### config.mk
export PLATFORM = asap7
export DESIGN_NAME = sipo_deser_flat
export DESIGN_NICKNAME = d
export VERILOG_FILES = /design/src/rtl/sipo_deser_if.sv /design/src/rtl/sipo_deser.sv /design/src/flat_wrapper.sv
export SDC_FILE = /design/constraint.sdc
export NUM_CORES = 1
export LEC_CHECK = 0
export BUFFER_PORTS_ARGS = -buffer_cell BUFx2_ASAP7_75t_R
export CORE_MARGIN = 1.5
export CORE_UTILIZATION = 54
export CORNER = BC
export DETAILED_ROUTE_END_ITERATION = 8
export PLACE_DENSITY_LB_ADDON = 0.25
export SYNTH_ARGS = -nofsm -noshare
export SYNTH_HDL_FRONTEND = slang
export SYNTH_SLANG_ARGS = --single-unit
export TNS_END_PERCENT = 20
### constraint.sdc
# times in ps, capacitances in fF
create_clock -name clk -period 160 [get_ports clk]
set_input_delay 32 -clock clk [delete_from_list [all_inputs] [get_ports clk]]
set_output_delay 32 -clock clk [all_outputs]
set_load 1 [all_outputs]
### src/rtl/sipo_deser_if.sv
// Serial intake and word-output handshake bundle for sipo_deser.
// The slave modport is the deserialiser side; master is the line/consumer side.
interface sipo_deser_if #(
  parameter int DATA_WIDTH = 8
);
  localparam int CNT_W = $clog2(DATA_WIDTH + 1);

  logic                  serial_in;
  logic                  serial_valid;
  logic                  frame_start;
  logic                  out_ready;
  logic [DATA_WIDTH-1:0] parallel_out;
  logic                  out_valid;
  logic [CNT_W-1:0]      bit_count;
  logic                  overrun;

  modport master (
    output serial_in, serial_valid, frame_start, out_ready,
    input  parallel_out, out_valid, bit_count, overrun
  );

  modport slave (
    input  serial_in, serial_valid, frame_start, out_ready,
    output parallel_out, out_valid, bit_count, overrun
  );
endinterface

### src/rtl/sipo_deser.sv
// Serial-in/parallel-out deserialiser with frame restart, held output word,
// valid/ready handshake and a one-cycle overrun pulse.
module sipo_deser #(
  parameter int DATA_WIDTH = 8,
  parameter bit LSB_FIRST  = 1'b0
) (
  input logic       clk,
  input logic       reset,
  sipo_deser_if.slave bus
);
  localparam int               CNT_W = $clog2(DATA_WIDTH + 1);
  localparam logic [CNT_W-1:0] LAST  = CNT_W'(DATA_WIDTH - 1);

  logic [DATA_WIDTH-1:0] shreg;
  logic [DATA_WIDTH-1:0] shreg_base;
  logic [DATA_WIDTH-1:0] shreg_nxt;
  logic [CNT_W-1:0]      cnt;
  logic [CNT_W-1:0]      cnt_base;
  logic                  word_done;
  logic [DATA_WIDTH-1:0] word_q;
  logic                  valid_q;
  logic                  overrun_q;

  function automatic logic [DATA_WIDTH-1:0] shift_in(input logic [DATA_WIDTH-1:0] w,
                                                     input logic                  b);
    if (LSB_FIRST)
      return {b, w[DATA_WIDTH-1:1]};
    else
      return {w[DATA_WIDTH-2:0], b};
  endfunction

  // frame_start restarts from an empty word, so the sampled bit becomes bit 0
  always_comb begin
    shreg_base = bus.frame_start ? '0 : shreg;
    cnt_base   = bus.frame_start ? '0 : cnt;
    shreg_nxt  = shift_in(shreg_base, bus.serial_in);
    word_done  = bus.serial_valid && (cnt_base == LAST);
  end

  always_ff @(posedge clk or negedge reset) begin
    if (!reset) begin
      shreg <= '0;
      cnt   <= '0;
    end else if (bus.serial_valid) begin
      shreg <= shreg_nxt;
      cnt   <= word_done ? '0 : cnt_base + CNT_W'(1);
    end
  end

  // Output register: a completing word always wins, even over an unaccepted one
  always_ff @(posedge clk or negedge reset) begin
    if (!reset) begin
      word_q    <= '0;
      valid_q   <= 1'b0;
      overrun_q <= 1'b0;
    end else begin
      overrun_q <= word_done && valid_q && !bus.out_ready;
      if (word_done) begin
        word_q  <= shreg_nxt;
        valid_q <= 1'b1;
      end else if (bus.out_ready) begin
        valid_q <= 1'b0;
      end
    end
  end

  assign bus.parallel_out = word_q;
  assign bus.out_valid    = valid_q;
  assign bus.bit_count    = cnt;
  assign bus.overrun      = overrun_q;
endmodule
### src/flat_wrapper.sv
// flat-port wrapper written by rule: the top's interface ports become plain ports
module sipo_deser_flat 
#(
  parameter int DATA_WIDTH = 8,
  parameter bit LSB_FIRST  = 1'b0
)
  (clk, reset, bus_serial_in, bus_serial_valid, bus_frame_start, bus_out_ready, bus_parallel_out, bus_out_valid, bus_bit_count, bus_overrun);
  sipo_deser_if #(.DATA_WIDTH(DATA_WIDTH)) bus_i ();
  input logic clk;
  input logic reset;
  input wire logic [$bits(bus_i.serial_in)-1:0] bus_serial_in;
  input wire logic [$bits(bus_i.serial_valid)-1:0] bus_serial_valid;
  input wire logic [$bits(bus_i.frame_start)-1:0] bus_frame_start;
  input wire logic [$bits(bus_i.out_ready)-1:0] bus_out_ready;
  output wire logic [$bits(bus_i.parallel_out)-1:0] bus_parallel_out;
  output wire logic [$bits(bus_i.out_valid)-1:0] bus_out_valid;
  output wire logic [$bits(bus_i.bit_count)-1:0] bus_bit_count;
  output wire logic [$bits(bus_i.overrun)-1:0] bus_overrun;
  assign bus_i.serial_in = bus_serial_in;
  assign bus_i.serial_valid = bus_serial_valid;
  assign bus_i.frame_start = bus_frame_start;
  assign bus_i.out_ready = bus_out_ready;
  assign bus_parallel_out = bus_i.parallel_out;
  assign bus_out_valid = bus_i.out_valid;
  assign bus_bit_count = bus_i.bit_count;
  assign bus_overrun = bus_i.overrun;
  sipo_deser #(.DATA_WIDTH(DATA_WIDTH), .LSB_FIRST(LSB_FIRST)) u_core (.clk(clk), .reset(reset), .bus(bus_i));
endmodule
==> results.py, run 1 <==
metrics = {
    "run_status": {
        "status": "complete, no violations",
    },
    "layout": {
        "multi_input_area_um2": 4.88,
        "syn2layout_area_growth_pct": 29.5,
        "final_core_util_pct": 73.9,
        "fin_nets": 142,
        "seq_area_um2": 7.96,
        "drive_gt1_share_pct": 30.4,
        "num-fill-cells": 145,
        "antenna_cells": 0,
        "layout.cells.non_filler": 171,
        "final_cell_area_um2": 18.2,
    },
    "placed_design": {
        "finalWeightedCongestion": 0.522,
        "port_buffers": 19,
        "post-place-ws_ps": 16.5,
        "dp_hpwl_um": 186,
        "placed_cell_area_um2": 17.5,
        "dp_cells": 164,
    },
    "setup_path": {
        "cp_common_cell": "BUFx3",
        "crit_chain": "BUFx3 > BUFx3 > NOR3x1 > AND5x1 > AO21x2",
        "reg2reg_from": "u_core.bus.bit_count[0]",
        "arrival_ps": 181,
        "critical_path.startpoint": "u_core.bus.bit_count[0]",
        "worstSetupEndpointType": "flop",
        "critPathMaxFanout": 8,
        "start_kind": "flop",
        "cpMaxStageDelayCell": "DFFASRHQNx1",
        "cp_top_family": "simple AND/OR/NAND/NOR gates",
        "critPathMaxStageDelay_ps": 46,
        "crit_buf_inv": 2,
        "cp.required_ps": 183,
        "crit_type": "flop to flop",
    },
    "detailed_routing": {
        "postRouteAntennaNets": 0,
        "totalWireLength_um": 245,
        "drt-m2-wl_um": 86,
        "drcViolationCount": 0,
        "drtIter0Drc": 24,
        "dr.pass1.iters": 2,
        "via_per_inst": 5.95,
        "vias": 1017,
        "dr_wl_m3_um": 116,
        "routed-wl-m4_um": 27,
        "wl_per_cell_um": 1.43,
    },
    "synth": {
        "yosys_register_bits": 21,
        "netlist_area_um2": 14.1,
        "yosysSeqAreaShare_pct": 56.5,
        "syn_area_per_cell_um2": 0.160,
        "synth.yosys.warnings": 1,
        "synth-simple-area-share_pct": 17.3,
        "syn-instance-count": 88,
        "synth_compound_area_share_pct": 17.4,
        "synth_comb_area_leader": "compound AO/OA/AOI/OAI gates",
        "synth.distinct_cells": 22,
        "synth_xor_area_share_pct": 0,
        "synthAdderAreaFrac_pct": 0,
    },
    "sta": {
        "finalHoldViolCount": 0,
        "setup_ws_ps": 2.44,
        "slew_violations": 0,
        "worstMarginPinSlew_ps": 68.3,
        "fin_crit_sh_pct": 98.5,
        "setup_violations": 0,
        "finalClockSkew_ps": 3.22,
        "relSlewSlack_pct": 78.7,
        "layout_min_cycle_time_ps": 158,
        "fmax_mhz": 6350,
        "rsz0062_at_grt": "true",
    },
    "clock_network": {
        "clock_latency_ps": 35,
        "cts_root_buffer": "BUFx2",
        "cts_buffers": 3,
        "cts_sinks": 21,
        "cts_max_level": 1,
        "cts.path.max_buffers": 2,
        "clk_pin_slew_ps": 27,
        "cts_tree": "done",
    },
    "floorplan": {
        "initial_core_util_pct": 57.1,
        "die_h_um": 8.11,
        "dieArea_um2": 65.7,
        "core_um2": 24.7,
        "num_rows": 18,
        "ioPinCount": 20,
        "die_width_um": 8.11,
    },
    "grt": {
        "grtUsageTotal_pct": 4.65,
        "grt-ovfl-total": 0,
        "grt_pass1_vias": 879,
        "grt_start_max_net_pins": 22,
        "grt_first_pass_wirelength_um": 404,
    },
    "pwr": {
        "max-vdd-ir-drop_uv": 13400,
        "p_int_mw": 0.403,
        "p_seq_share_pct": 45.3,
        "pwr-share-comb_pct": 32.9,
        "p_sw_mw": 0.191,
        "p_sw_share_pct": 32.1,
        "p_clk_share_pct": 21.8,
        "power_density_mw_per_mm2": 32600,
        "p_leak_nw": 7.97,
    },
    "job": {
        "drv_cap": 0,
    },
    "min_path": {
        "hold_path.class": "primary input to asynchronous set/reset pin",
    },
}
## Yosys cell counts (all sizes together)
library cell / n / area, um^2
DFFASRHQN: 21 / 7.96
AND3: 1 / 0.0875
BUF: 5 / 0.467
OR4: 1 / 0.102
NOR2: 1 / 0.0875
NOR3: 2 / 0.321
AO21: 4 / 0.365
INV: 16 / 0.729
TIEHI: 1 / 0.0437
AO32: 1 / 0.117
OA211: 1 / 0.117
OA21: 1 / 0.102
OAI21: 7 / 0.816
AND5: 8 / 0.933
AND2: 1 / 0.0875
OR2: 1 / 0.117
AOI21: 8 / 0.933
OR3: 8 / 0.700
## worst paths after layout
check / slack (ps) / cells after the start / endpoint
hold reg to reg: 38 / 1 / u_core.shreg[6]
max in group asynchronous: 142 / 1 / u_core.bus.bit_count[2]
setup / recovery: 2 / 5 / u_core.bus.parallel_out[0]
setup reg to reg: 2 / 5 / u_core.bus.parallel_out[0]
hold / removal: 0.4 / 1 / u_core.bus.bit_count[3]
min in group clk: 7 / 2 / u_core.shreg[0]
## sequential cells by signal, indices dropped and copies added (netlist names)
register,flops
u_core.bus.out_valid,1
u_core.shreg,7
u_core.bus.overrun,1
u_core.bus.bit_count,4
u_core.bus.parallel_out,8
## per-stage QoR
stage,TNS [ps],power (mW),hold WS [ps]
6_report,0,0.595,0.372
5_1_grt,-0.208,0.618,0.307
3_3_place_gp,0,0.465,37.4
2_1_floorplan,0,0.385,15.1
4_1_cts,0,0.597,1.37
3_5_place_dp,0,0.468,37.6
## power by group through the flow
stage | logic, mW | registers (mW) | clock network [mW]
after floorplan | 0.106 | 0.279 | 0
after global placement | 0.191 | 0.275 | 0
after detailed placement | 0.192 | 0.276 | 0
after CTS | 0.197 | 0.270 | 0.131
after global routing | 0.208 | 0.273 | 0.137
final | 0.196 | 0.269 | 0.130
## cells in the final DEF (no fill, tap or decap), drive strengths merged, types with 2 or more instances in the layout
master	instances
DFFASRHQN	21
AOI21	8
NOR3	2
BUF	32
INV	16
AND5	8
OAI21	7
TIEHI	21
OR3	8
AO21	4
## logic make-up after synthesis
logic type             count (synthesis)
buffers and inverters                 21
other                                  1
and+or+nand+nor                       23
DFF                                   21
AOI/OAI and AO/OA                     22
## metal layers
layer	up-vias	global-route usage, %	part of all wire, %
M3	73	8.53	47
M1	376	-	-
M5	0	2.63	6.1
M4	15	1.41	11
M2	553	10.4	35
M6	0	0	0
M7	-	0	0
## final cells by class
cell class,instances,area share (%)
sequential,21,43.6
multi-input combinational,45,26.8
timing repair buffer,28,12.2
tap,36,5.76
tie,21,5.04
inverter,16,4.16
clock buffer,4,2.48
## timing repair
| action | CTS | global route |
|---|---|---|
| hold buffers | 0 | 1 |
| setup buffers | 2 | 0 |
| endpoints found under the setup margin | 1 | 8 |
| hold endpoints to repair | 0 | 1 |
| gates resized for setup | 0 | 4 |
(Power assumes the default switching activity.)
==> inputs of run 2 (changes only) <==
--- a/config.mk
+++ b/config.mk
@@ -5,12 +5,12 @@
 export SDC_FILE = /design/constraint.sdc
 export NUM_CORES = 1
 export LEC_CHECK = 0
-export BUFFER_PORTS_ARGS = -buffer_cell BUFx2_ASAP7_75t_R
+export BUFFER_PORTS_ARGS = -buffer_cell BUFx3_ASAP7_75t_R
 export CORE_MARGIN = 1.5
 export CORE_UTILIZATION = 54
 export CORNER = BC
 export DETAILED_ROUTE_END_ITERATION = 8
-export PLACE_DENSITY_LB_ADDON = 0.25
+export PLACE_DENSITY_LB_ADDON = 0.1
 export SYNTH_ARGS = -nofsm -noshare
 export SYNTH_HDL_FRONTEND = slang
 export SYNTH_SLANG_ARGS = --single-unit
==> run 2 against run 1 <==
Sequential share of layout area down 0.070 points. Clock skew shrank 0.60 ps. Worst hold slack improved by 7.8 ps. Via count decreased by 3.5%. Register-to-register slack better by 9.7 ps. Die area unchanged. Global-route usage shrank 0.16 points. Clock power decreased by 30%. Clock-buffer cell count did not move. First-iteration DRC count grew 8.3%. Cell area grew 0.16%. Final cell count stayed put. Highest routed layer unchanged.
==> results.py, run 2 (same netlist as run 1, synthesis figures left out) <==
metrics = {
    "run_status": {
        "status": "complete, no violations",
    },
    "pwr": {
        "p_leak_nw": 8.10,
        "max-vdd-ir-drop_uv": 11000,
        "p_sw_mw": 0.189,
        "pwr-share-comb_pct": 37.8,
        "power_density_mw_per_mm2": 31700,
        "p_seq_share_pct": 46.5,
        "p_clk_share_pct": 15.7,
        "p_int_mw": 0.389,
        "p_sw_share_pct": 32.7,
    },
    "detailed_routing": {
        "vias": 981,
        "drcViolationCount": 0,
        "drtIter0Drc": 26,
        "dr.pass1.iters": 2,
        "totalWireLength_um": 239,
        "drt-m2-wl_um": 86,
        "routed-wl-m4_um": 21,
        "wl_per_cell_um": 1.40,
        "dr_wl_m3_um": 116,
        "via_per_inst": 5.74,
        "routed.top_layer": "M5",
        "postRouteAntennaNets": 0,
    },
    "grt": {
        "grt-ovfl-total": 0,
        "grtUsageTotal_pct": 4.49,
        "grt_start_max_net_pins": 22,
        "grt_first_pass_wirelength_um": 390,
        "grt_pass1_vias": 877,
    },
    "setup_path": {
        "cp.required_ps": 128,
        "worstSetupEndpointType": "output port",
        "critical_path.startpoint": "u_core.bus.bit_count[0]",
        "critPathMaxFanout": 4,
        "crit_chain": "BUFx3 > INVx2 > BUFx3",
        "cp_common_cell": "BUFx3",
        "crit_buf_inv": 3,
        "cpMaxStageDelayCell": "DFFASRHQNx1",
        "cp_top_family": "flip-flops",
        "crit_type": "flop to output port",
        "arrival_ps": 124,
        "critPathMaxStageDelay_ps": 47,
        "reg2reg_from": "u_core.bus.bit_count[0]",
        "start_kind": "flop",
    },
    "sta": {
        "setup_ws_ps": 4.10,
        "finalClockSkew_ps": 2.62,
        "finalHoldViolCount": 0,
        "setup_violations": 0,
        "layout_min_cycle_time_ps": 156,
        "fmax_mhz": 6410,
        "worstMarginPinSlew_ps": 46.2,
        "slew_violations": 0,
        "finalSetupTns_ps": 0,
        "fin_crit_sh_pct": 97.4,
        "relSlewSlack_pct": 85.6,
    },
    "placed_design": {
        "dp_cells": 164,
        "dp_hpwl_um": 184,
        "placed_cell_area_um2": 17.7,
        "finalWeightedCongestion": 0.509,
        "post-place-ws_ps": 17.4,
        "port_buffers": 19,
    },
    "floorplan": {
        "initial_core_util_pct": 57.1,
        "die_width_um": 8.11,
        "core_um2": 24.7,
        "die_h_um": 8.11,
        "dieArea_um2": 65.7,
        "ioPinCount": 20,
        "num_rows": 18,
    },
    "clock_network": {
        "clk_pin_slew_ps": 25,
        "cts_tree": "done",
        "cts_buffers": 3,
        "clock_latency_ps": 34,
        "cts_sinks": 21,
        "cts_max_level": 1,
        "cts.path.max_buffers": 2,
        "cts_root_buffer": "BUFx2",
    },
    "layout": {
        "final_common_cell": "BUFx3",
        "layout.cells.non_filler": 171,
        "num-fill-cells": 140,
        "antenna_cells": 0,
        "drive_gt1_share_pct": 29.6,
        "fin_nets": 142,
        "final_cell_mix": "BUFx3, DFFASRHQNx1, TIEHIx1, INVx1",
        "syn2layout_area_growth_pct": 29.7,
        "final_core_util_pct": 74.1,
        "final_cell_area_um2": 18.3,
        "largest_reg_flops": 8,
    },
    "job": {
        "drv_cap": 0,
    },
    "min_path": {
        "hold_path.class": "primary input to flop",
        "holdCritStartpoint": "bus_serial_in",
    },
}
[run 2: stage by stage]
| stage | power [mW] | hold slack, ps |
|---|---|---|
| floorplan | 0.385 | 15.1 |
| global placement | 0.486 | 35.7 |
| detailed placement | 0.489 | 35.8 |
| CTS | 0.577 | 0.527 |
| global route | 0.601 | 5.47 |
| finish | 0.579 | 8.13 |
[run 2: power groups by stage]
stage / sequential (mW) / combinational, mW / clock (mW)
detailed placement: 0.276 / 0.214 / 0
global placement: 0.275 / 0.211 / 0
global route: 0.273 / 0.231 / 0.0973
floorplan: 0.279 / 0.106 / 0
finish: 0.269 / 0.219 / 0.0908
CTS: 0.270 / 0.215 / 0.0926
[run 2: area by class of cell]
type                    count  area (um^2)  area share [%]
flip-flops and latches     21         7.96            43.6
tie cells                  21        0.919            5.03
inverters                  16        0.744            4.07
repair buffers             28         2.42            13.2
multi-input cells          45         4.88            26.7
clock buffers               4        0.292            1.60
well taps                  36         1.05            5.75
[run 2: worst paths after layout]
path	to	slack (ps)	cells past startpoint
hold / removal	u_core.shreg[0]	8	2
min in group asynchronous	u_core.bus.bit_count[0]	9	2
max in group asynchronous	u_core.bus.parallel_out[7]	138	2
hold reg to reg	u_core.shreg[6]	38	1
setup reg to reg	u_core.bus.parallel_out[0]	12	4
setup / recovery	bus_bit_count[0]	4	3
[run 2: worst reg2reg max path: stages, from the launching register on]
cell and delay (ps):
DFFASRHQNx1 47, OR3x1 25, OR4x1 27, BUFx3 22
AO21x2 24
[run 2: routing by layer]
layer	vias up	global-route usage [%]
M1	376	-
M2	527	10.3
M3	62	8.01
M4	16	1.54
M5	0	2.38
M6	0	0
M7	-	0
[run 2: what timing repair did]
action	4_1_cts	5_1_grt
setup buffers	0	1
gates cloned	0	0
endpoints found under the hold margin	21	1
endpoints found under the setup margin	1	1
gates resized for setup	1	0
hold buffers	1	1
==> inputs of run 3 (changes only) <==
--- a/config.mk
+++ b/config.mk
@@ -5,9 +5,10 @@
 export SDC_FILE = /design/constraint.sdc
 export NUM_CORES = 1
 export LEC_CHECK = 0
+export ABC_AREA = 1
 export BUFFER_PORTS_ARGS = -buffer_cell BUFx3_ASAP7_75t_R
 export CORE_MARGIN = 1.5
-export CORE_UTILIZATION = 54
+export CORE_UTILIZATION = 55
 export CORNER = BC
 export DETAILED_ROUTE_END_ITERATION = 8
 export PLACE_DENSITY_LB_ADDON = 0.1
==> run 3 against run 2 <==
Cell area is 2.3% higher. Final cell count unchanged. First-iteration DRC count shrank 38%. Global-route usage up 0.25 points. Worst hold slack got worse by 1.8 ps. Total power fell by 14%. Non-clock buffer count shrank 5. Sequential power is 28% lower. Critical path depth is 1 lower. Synthesized cell count is 1.1% higher. Routed wire length decreased by 7.1%. Critical path type unchanged. Critical endpoint unchanged.
==> results.py, run 3 <==
metrics = {
    "floorplan": {
        "die_h_um": 8.13,
        "dieArea_um2": 66.1,
        "core_um2": 24.7,
        "num_rows": 18,
        "initial_core_util_pct": 58.6,
        "die_width_um": 8.13,
        "ioPinCount": 20,
    },
    "placed_design": {
        "dp_hpwl_um": 176,
        "port_buffers": 19,
        "finalWeightedCongestion": 0.491,
    },
    "grt": {
        "grt_first_pass_wirelength_um": 410,
        "grt_start_max_net_pins": 22,
        "grt_pass1_vias": 930,
        "grt-ovfl-total": 0,
        "grtUsageTotal_pct": 4.75,
    },
    "detailed_routing": {
        "dr.pass1.iters": 3,
        "totalWireLength_um": 222,
        "wl_per_cell_um": 1.30,
        "postRouteAntennaNets": 0,
        "vias": 902,
        "drcViolationCount": 0,
        "via_per_inst": 5.27,
        "drtIter0Drc": 16,
    },
    "min_path": {
        "hold_path.class": "primary input to flop",
        "hold_path_depth": 3,
        "holdCritStartpoint": "bus_serial_in",
        "hold_end": "u_core.bus.parallel_out[0]",
    },
    "setup_path": {
        "start_kind": "flop",
        "cp.required_ps": 128,
        "critPathMaxStageDelay_ps": 58,
        "crit_chain": "INVx2 > BUFx3",
        "arrival_ps": 122,
        "reg2regPathDepth": 4,
        "reg2reg_from": "u_core.bus.bit_count[0]",
        "worstSetupEndpointType": "output port",
        "critPathMaxFanout": 3,
        "cpMaxStageDelayCell": "DFFASRHQNx1",
        "crit_type": "flop to output port",
        "reg2reg_to": "u_core.bus.bit_count[3]",
        "rrSetupSlack_ps": 13,
    },
    "clock_network": {
        "clock_latency_ps": 35,
        "clk_pin_slew_ps": 28,
        "cts_root_buffer": "BUFx2",
        "cts_max_level": 1,
        "cts.path.max_buffers": 2,
        "cts_buffers": 3,
        "cts_tree": "done",
        "cts_sinks": 21,
    },
    "layout": {
        "largest_reg_flops": 8,
        "num-fill-cells": 135,
        "antenna_cells": 0,
        "syn2layout_area_growth_pct": 29.2,
        "fin_nets": 142,
        "drive_gt1_share_pct": 27.4,
        "final_cell_mix": "INVx1, BUFx3, DFFASRHQNx1, TIEHIx1, OAI21x1",
        "final_common_cell": "INVx1",
    },
    "synth": {
        "synth.distinct_cells": 19,
        "netlist_area_um2": 14.5,
        "yosysSeqAreaShare_pct": 55.0,
        "synthArstFlopShare_pct": 100,
        "yosysMostFrequentCell": "INVx1",
        "syn_area_per_cell_um2": 0.163,
        "synth_area_leaders": "DFFASRHQNx1, OAI21x1, INVx1",
        "syn-instance-count": 89,
        "ys.flop_type": "DFFASRHQNx1",
        "yosys_register_bits": 21,
        "synth_area_leader_cell": "DFFASRHQNx1",
        "synth_top_cell_area_share_pct": 55.0,
        "yosys-top-cells-count": "INVx1, DFFASRHQNx1, OAI21x1, AO22x1, AOI21x1",
        "synth.yosys.warnings": 1,
    },
    "sta": {
        "fin_crit_sh_pct": 96.2,
        "fmax_mhz": 6500,
        "holdWs_ps": 6.30,
        "worstMarginPinSlew_ps": 58.9,
        "finalSetupTns_ps": 0,
        "rsz0062_at_grt": "false",
        "relSlewSlack_pct": 81.6,
        "finalHoldViolCount": 0,
        "layout_min_cycle_time_ps": 154,
        "finalClockSkew_ps": 3.30,
        "setup_violations": 0,
        "slew_violations": 0,
    },
    "pwr": {
        "power_density_mw_per_mm2": 26700,
        "max-vdd-ir-drop_uv": 10300,
        "p_leak_nw": 7.82,
    },
    "job": {
        "drv_cap": 0,
    },
    "run_status": {
        "status": "complete, no violations",
    },
}
[run 3: area by class of cell]
cell class                 instances  area, um^2  share of cell area (%)
tap                               36        1.05                    5.62
inverter                          25        1.17                    6.24
timing repair buffer              23        1.98                    10.6
sequential                        21        7.96                    42.6
clock buffer                       4       0.452                    2.42
multi-input combinational         41        5.16                    27.6
tie                               21       0.919                    4.91
[run 3: worst max path at each step]
stage | end | from | slack, ps | cells past startpoint
after global placement | u_core.bus.bit_count[3] | u_core.bus.bit_count[0] | 24 | 4
after CTS | bus_bit_count[0] | u_core.bus.bit_count[0] | 2 | 2
after global routing | bus_out_valid | u_core.bus.out_valid | 2 | 2
final | bus_bit_count[0] | u_core.bus.bit_count[0] | 6 | 2
after floorplan | u_core.bus.bit_count[3] | u_core.bus.bit_count[1] | 23 | 4
after detailed placement | u_core.bus.bit_count[3] | u_core.bus.bit_count[0] | 22 | 4
[run 3: cell families (layout without fill, tap and decap cells)]
| logic type | after synthesis | after routing | share of synthesized area [%] |
|---|---|---|---|
| other | 1 | 21 | 0.302 |
| AND/OR/NAND/NOR | 11 | 11 | 11.1 |
| buffers and inverters | 26 | 52 | 8.97 |
| flip-flops | 21 | 21 | 55.0 |
| AO/OA/AOI/OAI | 30 | 30 | 24.6 |
[run 3: through the flow]
stage / util, % / cells / power [mW] / cell area, um^2 / setup slack, ps
after detailed placement: 72.9 / 164 / 0.369 / 18.0 / 21.9
final: 75.8 / 171 / 0.500 / 18.7 / 6.06
after global routing: 75.8 / 171 / 0.521 / 18.7 / 1.87
after global placement: 72.9 / 164 / 0.367 / 18.0 / 23.9
after CTS: 75.4 / 170 / 0.501 / 18.6 / 1.79
after floorplan: - / 109 / 0.306 / 15.3 / 23.4
[run 3: worst max-delay path, delay by kind of cell, from the launching register on]
family                 cells  cell delay [ps]
buffers and inverters      2               28
flip-flops                 1               58
[run 3: routing by layer]
layer	wire length [um]	global-route usage, %	vias to the layer above
M1	-	-	347
M2	78	9.35	496
M3	112	9.96	48
M4	23	2.46	11
M5	8	1.31	0
M6	0	0	0
M7	0	0	-
[run 3: what timing repair did]
action / 4_1_cts / 5_1_grt
endpoints found under the setup margin: 1 / 1
hold endpoints to repair: 21 / 1
cloned: 0 / 0
resized for setup: 0 / 1
setup buffers: 1 / 0
hold buffers: 1 / 1
[run 3: where the power goes]
part | internal (mW) | total [mW] | switching (mW)
Combinational | 0.0774 | 0.177 | 0.0993
Clock | 0.0678 | 0.129 | 0.0613
Sequential | 0.176 | 0.194 | 0.0178
Total | 0.321 | 0.500 | 0.178
